===== config.mk =====
export PLATFORM = asap7
export DESIGN_NAME = sd_block_dma
export DESIGN_NICKNAME = d
export VERILOG_FILES = /design/src/rtl/sd_block_dma.sv
export SDC_FILE = /design/constraint.sdc
export NUM_CORES = 1
export LEC_CHECK = 0
export ABC_AREA = 1
export BUFFER_PORTS_ARGS = -buffer_cell BUFx2_ASAP7_75t_R
export CORE_UTILIZATION = 45
export CORNER = TC
export DETAILED_ROUTE_END_ITERATION = 16
export PLACE_DENSITY = 0.75
export SETUP_SLACK_MARGIN = 20.0
export SLEW_MARGIN = 10
export SYNTH_ARGS = -nofsm -noshare
export SYNTH_HDL_FRONTEND = slang
export SYNTH_SLANG_ARGS = --single-unit

===== constraint.sdc =====
# times in ps, capacitances in fF
create_clock -name clk -period 290 [get_ports clk]
set_input_delay 58 -clock clk [delete_from_list [all_inputs] [get_ports clk]]
set_output_delay 58 -clock clk [all_outputs]
set_load 2 [all_outputs]

===== src/rtl/sd_block_dma.sv =====
// Sector DMA sequencer for the sdcard block cache.
// Moves one 512-byte sector between the card cache and main memory using the cache's register bus.
module sd_block_dma #(
  parameter int          ADDR_SHIFT = 9,
  parameter logic [23:0] TIMEOUT    = 24'hFFFFFF
) (
  input  logic        clk,
  input  logic        rst,
  input  logic        start_i,
  input  logic        dir_i,
  input  logic [31:0] lba_i,
  input  logic [31:0] mem_base_i,
  output logic        busy_o,
  output logic        done_o,
  output logic        err_o,
  output logic [15:0] sd_a_o,
  output logic [31:0] sd_d_o,
  output logic        sd_we_o,
  input  logic [31:0] sd_spo_i,
  output logic [31:0] mem_a_o,
  output logic [31:0] mem_d_o,
  output logic        mem_we_o,
  input  logic [31:0] mem_spo_i
);

  typedef enum logic [3:0] {
    S_IDLE, S_CHECK, S_POLL0, S_SETADDR, S_FILL, S_TRIG,
    S_SETTLE, S_POLL1, S_DRAIN, S_DONE, S_FAIL
  } state_t;

  state_t      state_q, state_d;
  logic [6:0]  cnt_q, cnt_d;
  logic [23:0] tmo_q, tmo_d;
  logic [31:0] lba_q, lba_d;
  logic [31:0] base_q, base_d;
  logic        dir_q, dir_d;
  logic        err_q, err_d;

  logic [63:0] cardAddr;
  logic        addrOverflow;
  logic        pollExpired;
  logic [31:0] wordOffset;
  logic [15:0] cacheAddr;

  // Shifting in 64 bits lets the overflow test see every bit lost by the 32-bit truncation.
  assign cardAddr     = {32'b0, lba_q} << ADDR_SHIFT;
  assign addrOverflow = |cardAddr[63:32];
  assign pollExpired  = (tmo_q == TIMEOUT - 24'd1);
  assign wordOffset   = {23'b0, cnt_q, 2'b00};
  assign cacheAddr    = {7'b0, cnt_q, 2'b00};
  assign err_o        = err_q;

  always_ff @(posedge clk) begin
    if (rst) begin
      state_q <= S_IDLE;
      cnt_q   <= '0;
      tmo_q   <= '0;
      lba_q   <= '0;
      base_q  <= '0;
      dir_q   <= 1'b0;
      err_q   <= 1'b0;
    end else begin
      state_q <= state_d;
      cnt_q   <= cnt_d;
      tmo_q   <= tmo_d;
      lba_q   <= lba_d;
      base_q  <= base_d;
      dir_q   <= dir_d;
      err_q   <= err_d;
    end
  end

  always_comb begin
    state_d  = state_q;
    cnt_d    = cnt_q;
    tmo_d    = tmo_q;
    lba_d    = lba_q;
    base_d   = base_q;
    dir_d    = dir_q;
    err_d    = err_q;
    busy_o   = (state_q != S_IDLE);
    done_o   = 1'b0;
    sd_a_o   = 16'h2010;
    sd_d_o   = '0;
    sd_we_o  = 1'b0;
    mem_a_o  = '0;
    mem_d_o  = '0;
    mem_we_o = 1'b0;
    case (state_q)
      S_IDLE: begin
        if (start_i) begin
          lba_d   = lba_i;
          base_d  = mem_base_i & 32'hFFFF_FFFC;
          dir_d   = dir_i;
          err_d   = 1'b0;
          state_d = S_CHECK;
        end
      end
      S_CHECK: begin
        sd_a_o = 16'h2000;
        if (sd_spo_i[0] || addrOverflow) begin
          state_d = S_FAIL;
        end else begin
          tmo_d   = '0;
          state_d = S_POLL0;
        end
      end
      S_POLL0, S_POLL1: begin
        // Ready wins over the timeout when both happen in the same cycle.
        if (sd_spo_i[0]) begin
          if (state_q == S_POLL0) state_d = S_SETADDR;
          else                    state_d = dir_q ? S_DONE : S_DRAIN;
        end else if (pollExpired) begin
          state_d = S_FAIL;
        end else begin
          tmo_d = tmo_q + 24'd1;
        end
      end
      S_SETADDR: begin
        sd_a_o  = 16'h1000;
        sd_d_o  = cardAddr[31:0];
        sd_we_o = 1'b1;
        cnt_d   = '0;
        state_d = dir_q ? S_FILL : S_TRIG;
      end
      S_FILL: begin
        mem_a_o = base_q + wordOffset;
        sd_a_o  = cacheAddr;
        sd_d_o  = mem_spo_i;
        sd_we_o = 1'b1;
        cnt_d   = cnt_q + 7'd1;
        if (cnt_q == 7'd127) state_d = S_TRIG;
      end
      S_TRIG: begin
        sd_a_o  = dir_q ? 16'h1008 : 16'h1004;
        sd_d_o  = 32'd1;
        sd_we_o = 1'b1;
        state_d = S_SETTLE;
      end
      S_SETTLE: begin
        tmo_d   = '0;
        state_d = S_POLL1;
      end
      S_DRAIN: begin
        sd_a_o   = cacheAddr;
        mem_a_o  = base_q + wordOffset;
        mem_d_o  = sd_spo_i;
        mem_we_o = 1'b1;
        cnt_d    = cnt_q + 7'd1;
        if (cnt_q == 7'd127) state_d = S_DONE;
      end
      S_DONE: begin
        done_o  = 1'b1;
        state_d = S_IDLE;
      end
      S_FAIL: begin
        err_d   = 1'b1;
        state_d = S_IDLE;
      end
      default: state_d = S_IDLE;
    endcase
  end

endmodule


# Yosys cells after proc, flatten, opt, wreduce, memory -nomap -nowiden
# Index checks and enable logic that the tools add are counted.
# classes
add_sub_neg	3
n_reduce_logical	14
muxes	25
eq_ne	19
# op_table
operator	count
32-bit case mux with 3 select lines	1
24-bit two-way mux	3
24-bit case mux with 3 select lines	1
32-bit two-way mux	2
14-bit case mux with 4 select lines	1
32-bit by 9-bit adder with 32-bit output	1
4-bit two-way mux	8
4-bit case mux with 8 select lines	1
24-bit by 1-bit adder with 24-bit output, second input constant	1
24-bit equality test, second input constant	1
4-bit by 3-bit equality test with 1-bit output, second input constant	4
7-bit case mux with 2 select lines	1
4-bit equality test, second input constant	3
2-bit != test, second input constant	6
9-bit OR reduction	1
4-bit by 2-bit equality test with 1-bit output, second input constant	2
4-bit AND reduction	2
7-bit by 1-bit adder with 7-bit output, second input constant	1
7-bit equality test, second input constant	1
1-bit two-way mux	6
4-bit by 1-bit equality test with 1-bit output, second input constant	1
4-bit logical NOT	1
2-bit AND reduction	2
2-bit nonzero test	2
other kinds (7)	8
# word_totals
out_inout_bits	117
ff_bits	99

# Longest topological paths before layout
# Gate-level depths: netlist of run 1.
# depth
word_depth	4
depth_mapped	11
mapped_depth_nobuf	10

# Worst setup path before layout of run 1
# OpenSTA, ideal clock, no wires.
# synth_timing
path_kind	reg-to-output
startpoint	reg cnt_q[6]
endpoint	out mem_a_o[21]
t_required_ps	232.0
path_slack_ps	-40.5
stages_incl_launch_ff	10
arrival_time_ps	272.5
path_cell_list	DFFHQNx1 > XOR2x2 > NAND2x1 > INVx1 > NAND2x1 > NOR2x1 > OAI21x1 > NOR2x1 > NAND2x1 > AND3x1
# synth_between
elab_chain_cells	2
# synth_lines
element	line	text
start, declared	32	logic [6:0] cnt_q, cnt_d;
start signal, assigned	64	cnt_q <= cnt_d;
32-bit by 9-bit adder with 32-bit output	127, 146	
32-bit two-way mux	-	
end, declared	20	output logic [31:0] mem_a_o,
# Every way passes these cells.

# Worst setup path in the final report of run 1
# layout_timing
startpoint	reg base_q[8]
endpoint	out mem_a_o[21]
# layout_between
elab_chain_cells	2
# layout_lines
element	line	text
start, declared	35	logic [31:0] base_q, base_d;
start signal, assigned	67	base_q <= base_d;
32-bit by 9-bit adder with 32-bit output	127, 146	
32-bit two-way mux	-	
# Every way passes these cells.

==> results.cfg, run 1 <==
[status]
status = complete, but fails checks
violations = negative setup slack

[timing]
finalWorstSetupSlack_ps = -132
setup_viol = 204
finalCritPeriodShare = 1.45
max_slew_margin = 0.697
fin_skew_ps = 6.08
final_hold_viol_count = 0
tightest_slew_ps = 97.1
min_period_ps = 422
rsz0062_at_grt = yes
fmax_mhz = 2370
finalMaxSlewViolations = 0

[critical_path]
end_kind = primary output
worstPathRequired_ps = 232
arrival_ps = 364
critical_path_class = register to primary output
cp_num_buf_inv = 2
worstPathCellList = XOR2x2 > NAND2x1 > INVx1 > NAND2x1 > NOR2x1 > OAI21x1 > NOR2x1 > NAND2x1 > AND3x1 > BUFx3
crit_family = simple AND/OR/NAND/NOR gates
start_kind = register
slowest_stage = DFFHQNx1
max_stage_delay_ps = 61
cp_max_fo = 3
cpMostUsedCell = NAND2x1

[yosys]
synth.distinct_cells = 28
yosys-top-cells-area = DFFHQNx1 (29%), NAND2x1 (11%), NOR2x1 (8.3%)
yosysTopAreaCellShare = 0.293
yosysSeqAreaShare = 0.293
ys_ff_latch = 99
ys_dominant_reg_cell = DFFHQNx1
netlist_area_um2 = 98.5
synth_cells = 860
syn_area_per_cell_um2 = 0.114
yosys.area.top_type = DFFHQNx1
yosys_warnings = 1
synth_async_sr_flop_share = 0

[clocking]
path_clk_slew_ps = 33
cts_root_buffer = BUFx4
h-tree-depth = 3
cts_made_buffers = 9
ctsHoldBuffers = 0
clock_latency_ps = 70
tritoncts = done
cts_num_sinks = 99
cts_buffer_depth = 2

[cells_and_area]
finalNetCount = 1425
final_core_util = 0.741
final_cells = 1405
diodes = 0
fin_area_um2 = 159
final_common_cell = BUFx3
fillerInstances = 916
drive_above_1_share = 0.579
area_growth_pct = 61.8
final_cell_mix = BUFx3 (189), BUFx2 (131), BUFx6f (116)

[pwr]
p_per_area_nw_per_um2 = 19100
p_clk_frac = 0.102
p_leak_nw = 193
combPwrFrac = 0.673
irDropWorstVdd_mv = 7.40
p_int_mw = 1.87
seq_power_share = 0.224
swShare = 0.386
power.switching_mw = 1.18

[worst_hold_path]
hp-class = input pin to register

[floorplanning]
die-area_um2 = 282
die_width_um = 16.8
start_util = 0.458
pin_count = 249
die_h_um = 16.8
core.rowCount = 54
core_um2 = 215

[drt]
dr_wl_m3_um = 1620
first_pass_iters = 4
postRouteAntennaNets = 0
drc = 0
m4WireLength_um = 344
wirelength_um = 3190
drt_iter0_drc = 237
wl_per_cell_um = 2.27
vias_per_cell = 6.85
dr_total_vias = 9625
wl_m2_um = 1020

[grt]
grt_pass1_vias = 9120
overflow = 0
grtUsageTotal = 0.127
grt_pass1_wl_um = 4600
grt_max_degree = 66

[run]
max_cap_viol_count = 0

[place]
pre_cts_ws_ps = -43.0
port_buffers = 237
place_congestion = 0.600
place_inst = 1305
placed_area_um2 = 130
dp_hpwl_um = 1980
-- cells by family after synthesis --
kind of cell / count (synthesis) / share of synthesized area
and+or+nand+nor: 378 / 0.354
AOI/OAI and AO/OA: 196 / 0.228
buffers and inverters: 166 / 0.0905
DFF: 99 / 0.293
xor gates and xnor gates: 19 / 0.0309
adders and majority gates: 1 / 0.00207
other: 1 / 0.000444
-- final timing paths --
path         startpoint     endpoint  slack (ps)  cells after the start
max           base_q[8]  mem_a_o[21]        -132                     10
min                 rst   state_q[0]           8                      2
max reg2reg  state_q[2]     tmo_q[4]         -57                     14
min reg2reg   tmo_q[11]    tmo_q[11]          74                      2
-- power by group through the flow --
stage / clock, mW / sequential, mW / combinational (mW)
6_report: 0.312 / 0.684 / 2.05
5_1_grt: 0.323 / 0.690 / 2.11
4_1_cts: 0.311 / 0.667 / 1.82
3_5_place_dp: 0 / 0.690 / 1.21
3_3_place_gp: 0 / 0.688 / 1.20
2_1_floorplan: 0 / 0.705 / 0.819
-- synth_stat cells, types with 4 or more instances --
cell,count
NAND2x1,129
INVx1,108
DFFHQNx1,99
NOR2x1,93
AND2x2,65
OA211x2,65
BUFx2,52
AOI21x1,46
AND3x1,42
OAI21x1,34
AO32x1,26
NAND3x1,16
AO21x1,15
XOR2x2,15
OR3x1,14
OA21x2,7
OR2x2,7
NOR3x1,6
INVx2,4
XNOR2x2,4
-- flip-flops by register name (all words and copies together) (netlist names) --
register	flops
base_q	30
err_o	1
lba_q	32
tmo_q	24
dir_q	1
state_q	4
cnt_q	7
-- layer usage --
layer,GRT usage,part of all wire,up-vias
M7,0,0,-
M6,0.000446,0.00031,0
M5,0.0526,0.065,2
M4,0.0360,0.11,224
M3,0.266,0.51,731
M2,0.262,0.32,5002
M1,-,-,3666
-- worst register-to-register path: stages, from the launching register on --
cell and delay (ps):
DFFHQNx1 66, BUFx3 30, BUFx6f 19, NAND2x2 13
BUFx6f 22, BUFx6f 17, NOR2x2 11, OAI21x1 16
AOI21x1 15, OAI21x1 22, BUFx6f 25, OAI21x1 19
INVx3 28, OAI21x1 21, NOR2x1 13
-- repair_timing --
item | 4_1_cts | 5_1_grt
hold endpoints to repair | 0 | 0
gates cloned | 27 | 0
setup buffers | 40 | 17
pin swaps | 105 | 46
setup endpoints to repair | 202 | 204
gates resized for setup | 367 | 91
-- final cells by class --
class | count | area, um2 | area share
inverter | 113 | 5.38 | 0.0338
timing repair buffer | 466 | 50.1 | 0.315
multi-input combinational | 594 | 68.4 | 0.429
tap | 108 | 3.15 | 0.0198
clock inverter | 4 | 0.933 | 0.00586
clock buffer | 12 | 2.00 | 0.0125
sequential | 99 | 28.9 | 0.181
tie | 9 | 0.394 | 0.00247
-- per-stage QoR --
stage | hold slack (ps) | power (mW) | setup TNS, ps
6_report | 7.82 | 3.05 | -13501
5_1_grt | 4.93 | 3.12 | -15302
4_1_cts | 2.76 | 2.80 | -10032
3_5_place_dp | 73.3 | 1.90 | -1183
3_3_place_gp | 72.9 | 1.89 | -1117
2_1_floorplan | 64.7 | 1.52 | -1023
No activity file was read; power rests on OpenSTA's default activity.
==> run 2: changes to the inputs <==
--- a/config.mk
+++ b/config.mk
@@ -5,12 +5,13 @@
 export SDC_FILE = /design/constraint.sdc
 export NUM_CORES = 1
 export LEC_CHECK = 0
-export ABC_AREA = 1
 export BUFFER_PORTS_ARGS = -buffer_cell BUFx2_ASAP7_75t_R
+export CORE_MARGIN = 0.5
 export CORE_UTILIZATION = 45
 export CORNER = TC
+export CTS_BUF_LIST = BUFx4_ASAP7_75t_R BUFx8_ASAP7_75t_R BUFx16f_ASAP7_75t_R
 export DETAILED_ROUTE_END_ITERATION = 16
-export PLACE_DENSITY = 0.75
+export PLACE_DENSITY = 0.76
 export SETUP_SLACK_MARGIN = 20.0
 export SLEW_MARGIN = 10
 export SYNTH_ARGS = -nofsm -noshare
==> run 2 against run 1 <==
Via count down 5.4%. Sequential power fell by 6.3%. Critical endpoint is now mem_a_o[27]. Core utilization shrank 1.0 points. Critical path type unchanged. Worst setup slack got worse by 26 ps. Largest power group unchanged. Highest routed layer is now M5. The run still ends with negative setup slack unresolved. First-iteration DRC count is 27% lower.
==> results.cfg, run 2 <==
[worst_hold_path]
holdPathStages = 2
min_from = mem_base_i[17]
hp-class = input pin to register
hold_end = base_q[17]

[timing]
tightest_slew_ps = 75.4
fmax_mhz = 2230
finalMaxSlewViolations = 0
rsz0062_at_grt = yes
fin_skew_ps = 4.85
finalCritPeriodShare = 1.55
setup_viol = 203
final_hold_viol_count = 0
finalWorstSetupSlack_ps = -158
fin_hold_ws_ps = 16.5
setup-tns-final_ps = -10412
min_period_ps = 448
max_slew_margin = 0.764

[drt]
dr_wl_m3_um = 1290
m4WireLength_um = 357
drc = 0
dr_total_vias = 9109
wirelength_um = 2680
wl_m2_um = 932
postRouteAntennaNets = 0
first_pass_iters = 6
vias_per_cell = 7.11
wl_per_cell_um = 2.09
drt_iter0_drc = 174

[pwr]
irDropWorstVdd_mv = 5.68
p_leak_nw = 174
p_per_area_nw_per_um2 = 17900
power.total_mw = 2.60

[cells_and_area]
final_cells = 1282
regArea_um2 = 28.9
final_cell_mix = BUFx3 (241), BUFx2 (131), DFFHQNx1 (99)
fillerInstances = 894
final_core_util = 0.731
multi_input_area_um2 = 60.1
diodes = 0
area_growth_pct = 59.1
drive_above_1_share = 0.634
top_register = lba_q
final_common_cell = BUFx3
largestRegisters = lba_q: 32 flops, base_q: 30 flops, tmo_q: 24 flops
largest_register_ffs = 32
fin_area_um2 = 145
finalNetCount = 1307

[critical_path]
worstReg2RegStart = state_q[0]
start_kind = register
end_kind = primary output
r2r-end = tmo_q[10]
path_depth = 8
cp_max_fo = 5
r2r_setup_slack_ps = -41
cp_num_buf_inv = 2
slowest_stage = DFFHQNx1
max_stage_delay_ps = 69
r2r_cells = 10
cpMostUsedCell = BUFx6f
arrival_ps = 390
critical_path_class = register to primary output
worstPathCellList = OA222x2 > OR5x1 > AOI21x1 > BUFx6f > AND4x1 > XNOR2x2 > AND2x4 > BUFx6f
worstPathRequired_ps = 232
crit_family = simple AND/OR/NAND/NOR gates

[grt]
overflow = 0
grt_max_degree = 38
grt_pass1_vias = 8337
grtUsageTotal = 0.132
grt_pass1_wl_um = 3940

[yosys]
ys_dominant_reg_cell = DFFHQNx1
yosys_warnings = 1
synth_common_cells = DFFHQNx1 (99), NAND2x1 (76), OA211x2 (76)
syn_area_per_cell_um2 = 0.122
yosys-top-cells-area = DFFHQNx1 (32%), OA211x2 (9.7%), NAND2x1 (7.3%)
synth_cells = 746
ys_ff_latch = 99
yosysTopAreaCellShare = 0.316
synth_async_sr_flop_share = 0
yosys.area.top_type = DFFHQNx1
netlist_area_um2 = 91.2
yosysSeqAreaShare = 0.316
synth.most_common_cell = DFFHQNx1
synth.distinct_cells = 36

[clocking]
cts_num_sinks = 99
clock_latency_ps = 68
cts_buffer_depth = 2
path_clk_slew_ps = 31
ctsHoldBuffers = 0
h-tree-depth = 3
cts_root_buffer = BUFx4
cts_made_buffers = 9
tritoncts = done

[floorplanning]
die_width_um = 15.2
pin_count = 249
core_um2 = 199
die-area_um2 = 232
die_h_um = 15.2
core.rowCount = 52
start_util = 0.459

[place]
dp_hpwl_um = 1750
port_buffers = 237
place_inst = 1183
placed_area_um2 = 123
place_congestion = 0.563
pre_cts_ws_ps = -96.0

[run]
max_cap_viol_count = 0

[status]
status = complete, but fails checks
violations = negative setup slack
[run 2: cell count changes after synthesis, sizes merged, moves of 28 or more]
| cell | change |
|---|---|
| AND2 | -28 |
| AND3 | +29 |
| AOI21 | -31 |
| INV | -53 |
| NAND2 | -55 |
| NOR2 | -72 |
[run 2: repair_timing]
item | 4_1_cts | 5_1_grt
endpoints found under the hold margin | 0 | 0
gates cloned | 16 | 8
setup buffers | 41 | 19
gates resized for setup | 227 | 121
endpoints found under the setup margin | 203 | 201
pin swaps | 93 | 92
[run 2: kinds of logic after synthesis]
logic type / count (synthesis) / share of synthesized area
xor gates and xnor gates: 34 / 0.0598
buffers and inverters: 135 / 0.0911
and+or+nand+nor: 296 / 0.296
other: 1 / 0.000480
DFF: 99 / 0.316
AOI/OAI and AO/OA: 178 / 0.231
adders and majority gates: 3 / 0.00512
[run 2: cell type report]
type                            count  area share
Clock buffer                       13      0.0127
Clock inverter                      2     0.00100
Inverter                           60      0.0188
Multi-Input combinational cell    515       0.414
Sequential cell                    99       0.199
Tap cell                          104      0.0209
Tie cell                            9     0.00271
Timing Repair Buffer              480       0.331
[run 2: worst register-to-register path: stages, from the launching register on]
cell	delay, ps
DFFHQNx1	58
BUFx3	25
BUFx6f	17
BUFx6f	16
XOR2x2	25
OR4x1	36
BUFx3	23
AO31x2	22
OR3x2	44
OR3x1	39
AOI21x1	13
[run 2: worst max-delay path by stage]
stage	from	slack, ps	to
after floorplan	cnt_q[0]	-67	mem_a_o[16]
after global placement	base_q[2]	-91	mem_a_o[30]
after detailed placement	base_q[2]	-96	mem_a_o[14]
after CTS	base_q[2]	-161	mem_a_o[14]
after global routing	cnt_q[2]	-170	mem_a_o[27]
final	cnt_q[2]	-158	mem_a_o[27]
[run 2: per-layer routing]
| metal | GRT usage | up-vias | share of wire |
|---|---|---|---|
| M1 | - | 3488 | - |
| M2 | 0.288 | 4823 | 0.35 |
| M3 | 0.264 | 683 | 0.48 |
| M4 | 0.0523 | 115 | 0.13 |
| M5 | 0.0369 | 0 | 0.034 |
| M6 | 0 | 0 | 0 |
| M7 | 0 | - | 0 |
[run 2: where the power goes]
| group | internal [mW] | switching [mW] | leakage, nW |
|---|---|---|---|
| Clock | 0.123 | 0.139 | 2.61 |
| Combinational | 0.954 | 0.744 | 150 |
| Sequential | 0.567 | 0.0740 | 22.1 |
==> run 3: changes to the inputs <==
--- a/config.mk
+++ b/config.mk
@@ -6,12 +6,14 @@
 export NUM_CORES = 1
 export LEC_CHECK = 0
 export BUFFER_PORTS_ARGS = -buffer_cell BUFx2_ASAP7_75t_R
+export CELL_PAD_IN_SITES_DETAIL_PLACEMENT = 0
+export CELL_PAD_IN_SITES_GLOBAL_PLACEMENT = 1
 export CORE_MARGIN = 0.5
-export CORE_UTILIZATION = 45
+export CORE_UTILIZATION = 35
 export CORNER = TC
 export CTS_BUF_LIST = BUFx4_ASAP7_75t_R BUFx8_ASAP7_75t_R BUFx16f_ASAP7_75t_R
 export DETAILED_ROUTE_END_ITERATION = 16
-export PLACE_DENSITY = 0.76
+export PLACE_DENSITY_LB_ADDON = 0.1
 export SETUP_SLACK_MARGIN = 20.0
 export SLEW_MARGIN = 10
 export SYNTH_ARGS = -nofsm -noshare
==> run 3 against run 2 <==
The run still ends with negative setup slack unresolved. First-iteration DRC count fell by 19%. Sequential share of layout area decreased by 0.056 points. Cell area increased by 0.28%. Clock skew up 1.0 ps. Critical path depth grew 1. Global-route usage decreased by 2.7 points. Register-to-register slack improved by 9.9 ps. Clock power up 2%. Critical path type unchanged. Critical endpoint is now mem_a_o[16]. Largest power group unchanged.
==> results.cfg, run 3 (synthesis results as in run 2) <==
[floorplanning]
start_util = 0.356
core.rowCount = 59
die-area_um2 = 294
die_h_um = 17.1
die_width_um = 17.1
pin_count = 249
core_um2 = 256

[clocking]
path_clk_slew_ps = 34
tritoncts = done
cts_made_buffers = 9
clock_latency_ps = 70
cts_buffer_depth = 2
cts_root_buffer = BUFx4
cts_num_sinks = 99
h-tree-depth = 3

[critical_path]
worstPathRequired_ps = 232
arrival_ps = 397
cp_max_fo = 8
critical_path_class = register to primary output
start_kind = register
end_kind = primary output
r2r_setup_slack_ps = -31
worstReg2RegStart = state_q[0]
r2r_cells = 9
r2r-end = tmo_q[22]

[run]
max_cap_viol_count = 0

[place]
dp_hpwl_um = 1880
port_buffers = 237
place_congestion = 0.555
pre_cts_ws_ps = -102
placed_area_um2 = 124

[cells_and_area]
fin_area_um2 = 146
drive_above_1_share = 0.629
multi_input_area_um2 = 59.9
regArea_um2 = 28.9
area_growth_pct = 59.6
top_register = lba_q
largestRegisters = lba_q: 32 flops, base_q: 30 flops, tmo_q: 24 flops
finalNetCount = 1308
diodes = 0
final_core_util = 0.568
fillerInstances = 1332
largest_register_ffs = 32
final_common_cell = BUFx3
final_cell_mix = BUFx3 (248), BUFx2 (135), DFFHQNx1 (99)

[status]
status = complete, but fails checks
violations = negative setup slack

[pwr]
power.total_mw = 2.60
p_per_area_nw_per_um2 = 17900
p_leak_nw = 173
irDropWorstVdd_mv = 7.72

[worst_hold_path]
hold_end = lba_q[15]
holdPathStages = 2
min_from = lba_i[15]
hp-class = input pin to register

[timing]
final_hold_viol_count = 0
fmax_mhz = 2200
finalWorstSetupSlack_ps = -165
min_period_ps = 455
finalCritPeriodShare = 1.57
rsz0062_at_grt = yes
tightest_slew_ps = 82.2
finalMaxSlewViolations = 0
setup-tns-final_ps = -9401
setup_viol = 135
max_slew_margin = 0.743
fin_skew_ps = 5.88

[drt]
wl_per_cell_um = 2.09
dr_total_vias = 8808
first_pass_iters = 4
wirelength_um = 2710
vias_per_cell = 6.79
postRouteAntennaNets = 0
drc = 0
drt_iter0_drc = 141

[grt]
grt_max_degree = 34
grtUsageTotal = 0.104
grt_pass1_wl_um = 4060
grt_pass1_vias = 8496
overflow = 0
## run 3: cell count changes in the layout (fill, tap and decap cells not counted), sizes merged
cell     change
OR2          +1
INV          +1
CKINVDC      +2
BUF          -3
AND3         +1
## run 3: routing by layer
metal	GRT usage	vias to the layer above	wire length (um)
M1	-	3493	-
M7	0	-	0
M6	0	0	0
M5	0.0296	0	91
M3	0.212	517	1330
M4	0.0400	110	238
M2	0.227	4688	1050
## run 3: area by class of cell
class / count / share of cell area
sequential: 99 / 0.198
tap: 118 / 0.0236
inverter: 60 / 0.0188
tie: 9 / 0.00270
multi-input combinational: 517 / 0.412
clock inverter: 5 / 0.00701
clock buffer: 11 / 0.00972
timing repair buffer: 479 / 0.328
## run 3: worst max-delay path by stage
stage / startpoint / slack, ps / endpoint / depth (start not counted)
after global placement: cnt_q[1] / -94 / mem_a_o[27] / 8
after CTS: base_q[2] / -169 / mem_a_o[16] / 9
after detailed placement: base_q[2] / -102 / mem_a_o[16] / 9
after floorplan: cnt_q[0] / -67 / mem_a_o[16] / 10
final: cnt_q[1] / -165 / mem_a_o[16] / 9
after global routing: cnt_q[1] / -178 / mem_a_o[16] / 9
## run 3: critical path, cell delays in order (launching register included)
cell and delay, ps:
DFFHQNx1 69, INVx2 20, FAx1 26, MAJx2 39, OAI21x1 15, AO221x2 46, AND4x1 38, XNOR2x2 38
AND2x4 19, BUFx6f 16
## run 3: power breakdown
group	internal, mW	switching (mW)
clock	0.105	0.162
combinational	0.966	0.724
sequential	0.567	0.0747
## run 3: per-stage QoR
stage,instances,hold WS [ps]
floorplan,754,51.2
global placement,1204,54.4
detailed placement,1204,56.0
CTS,1266,12.8
global route,1298,7.22
finish,1298,14.1
## run 3: timing repair
item                       CTS  global route
gates cloned                10            14
hold buffers                 0             0
setup buffers               36            19
setup endpoints to repair  204           171
resized for setup          170           154
pin swaps                   88            87
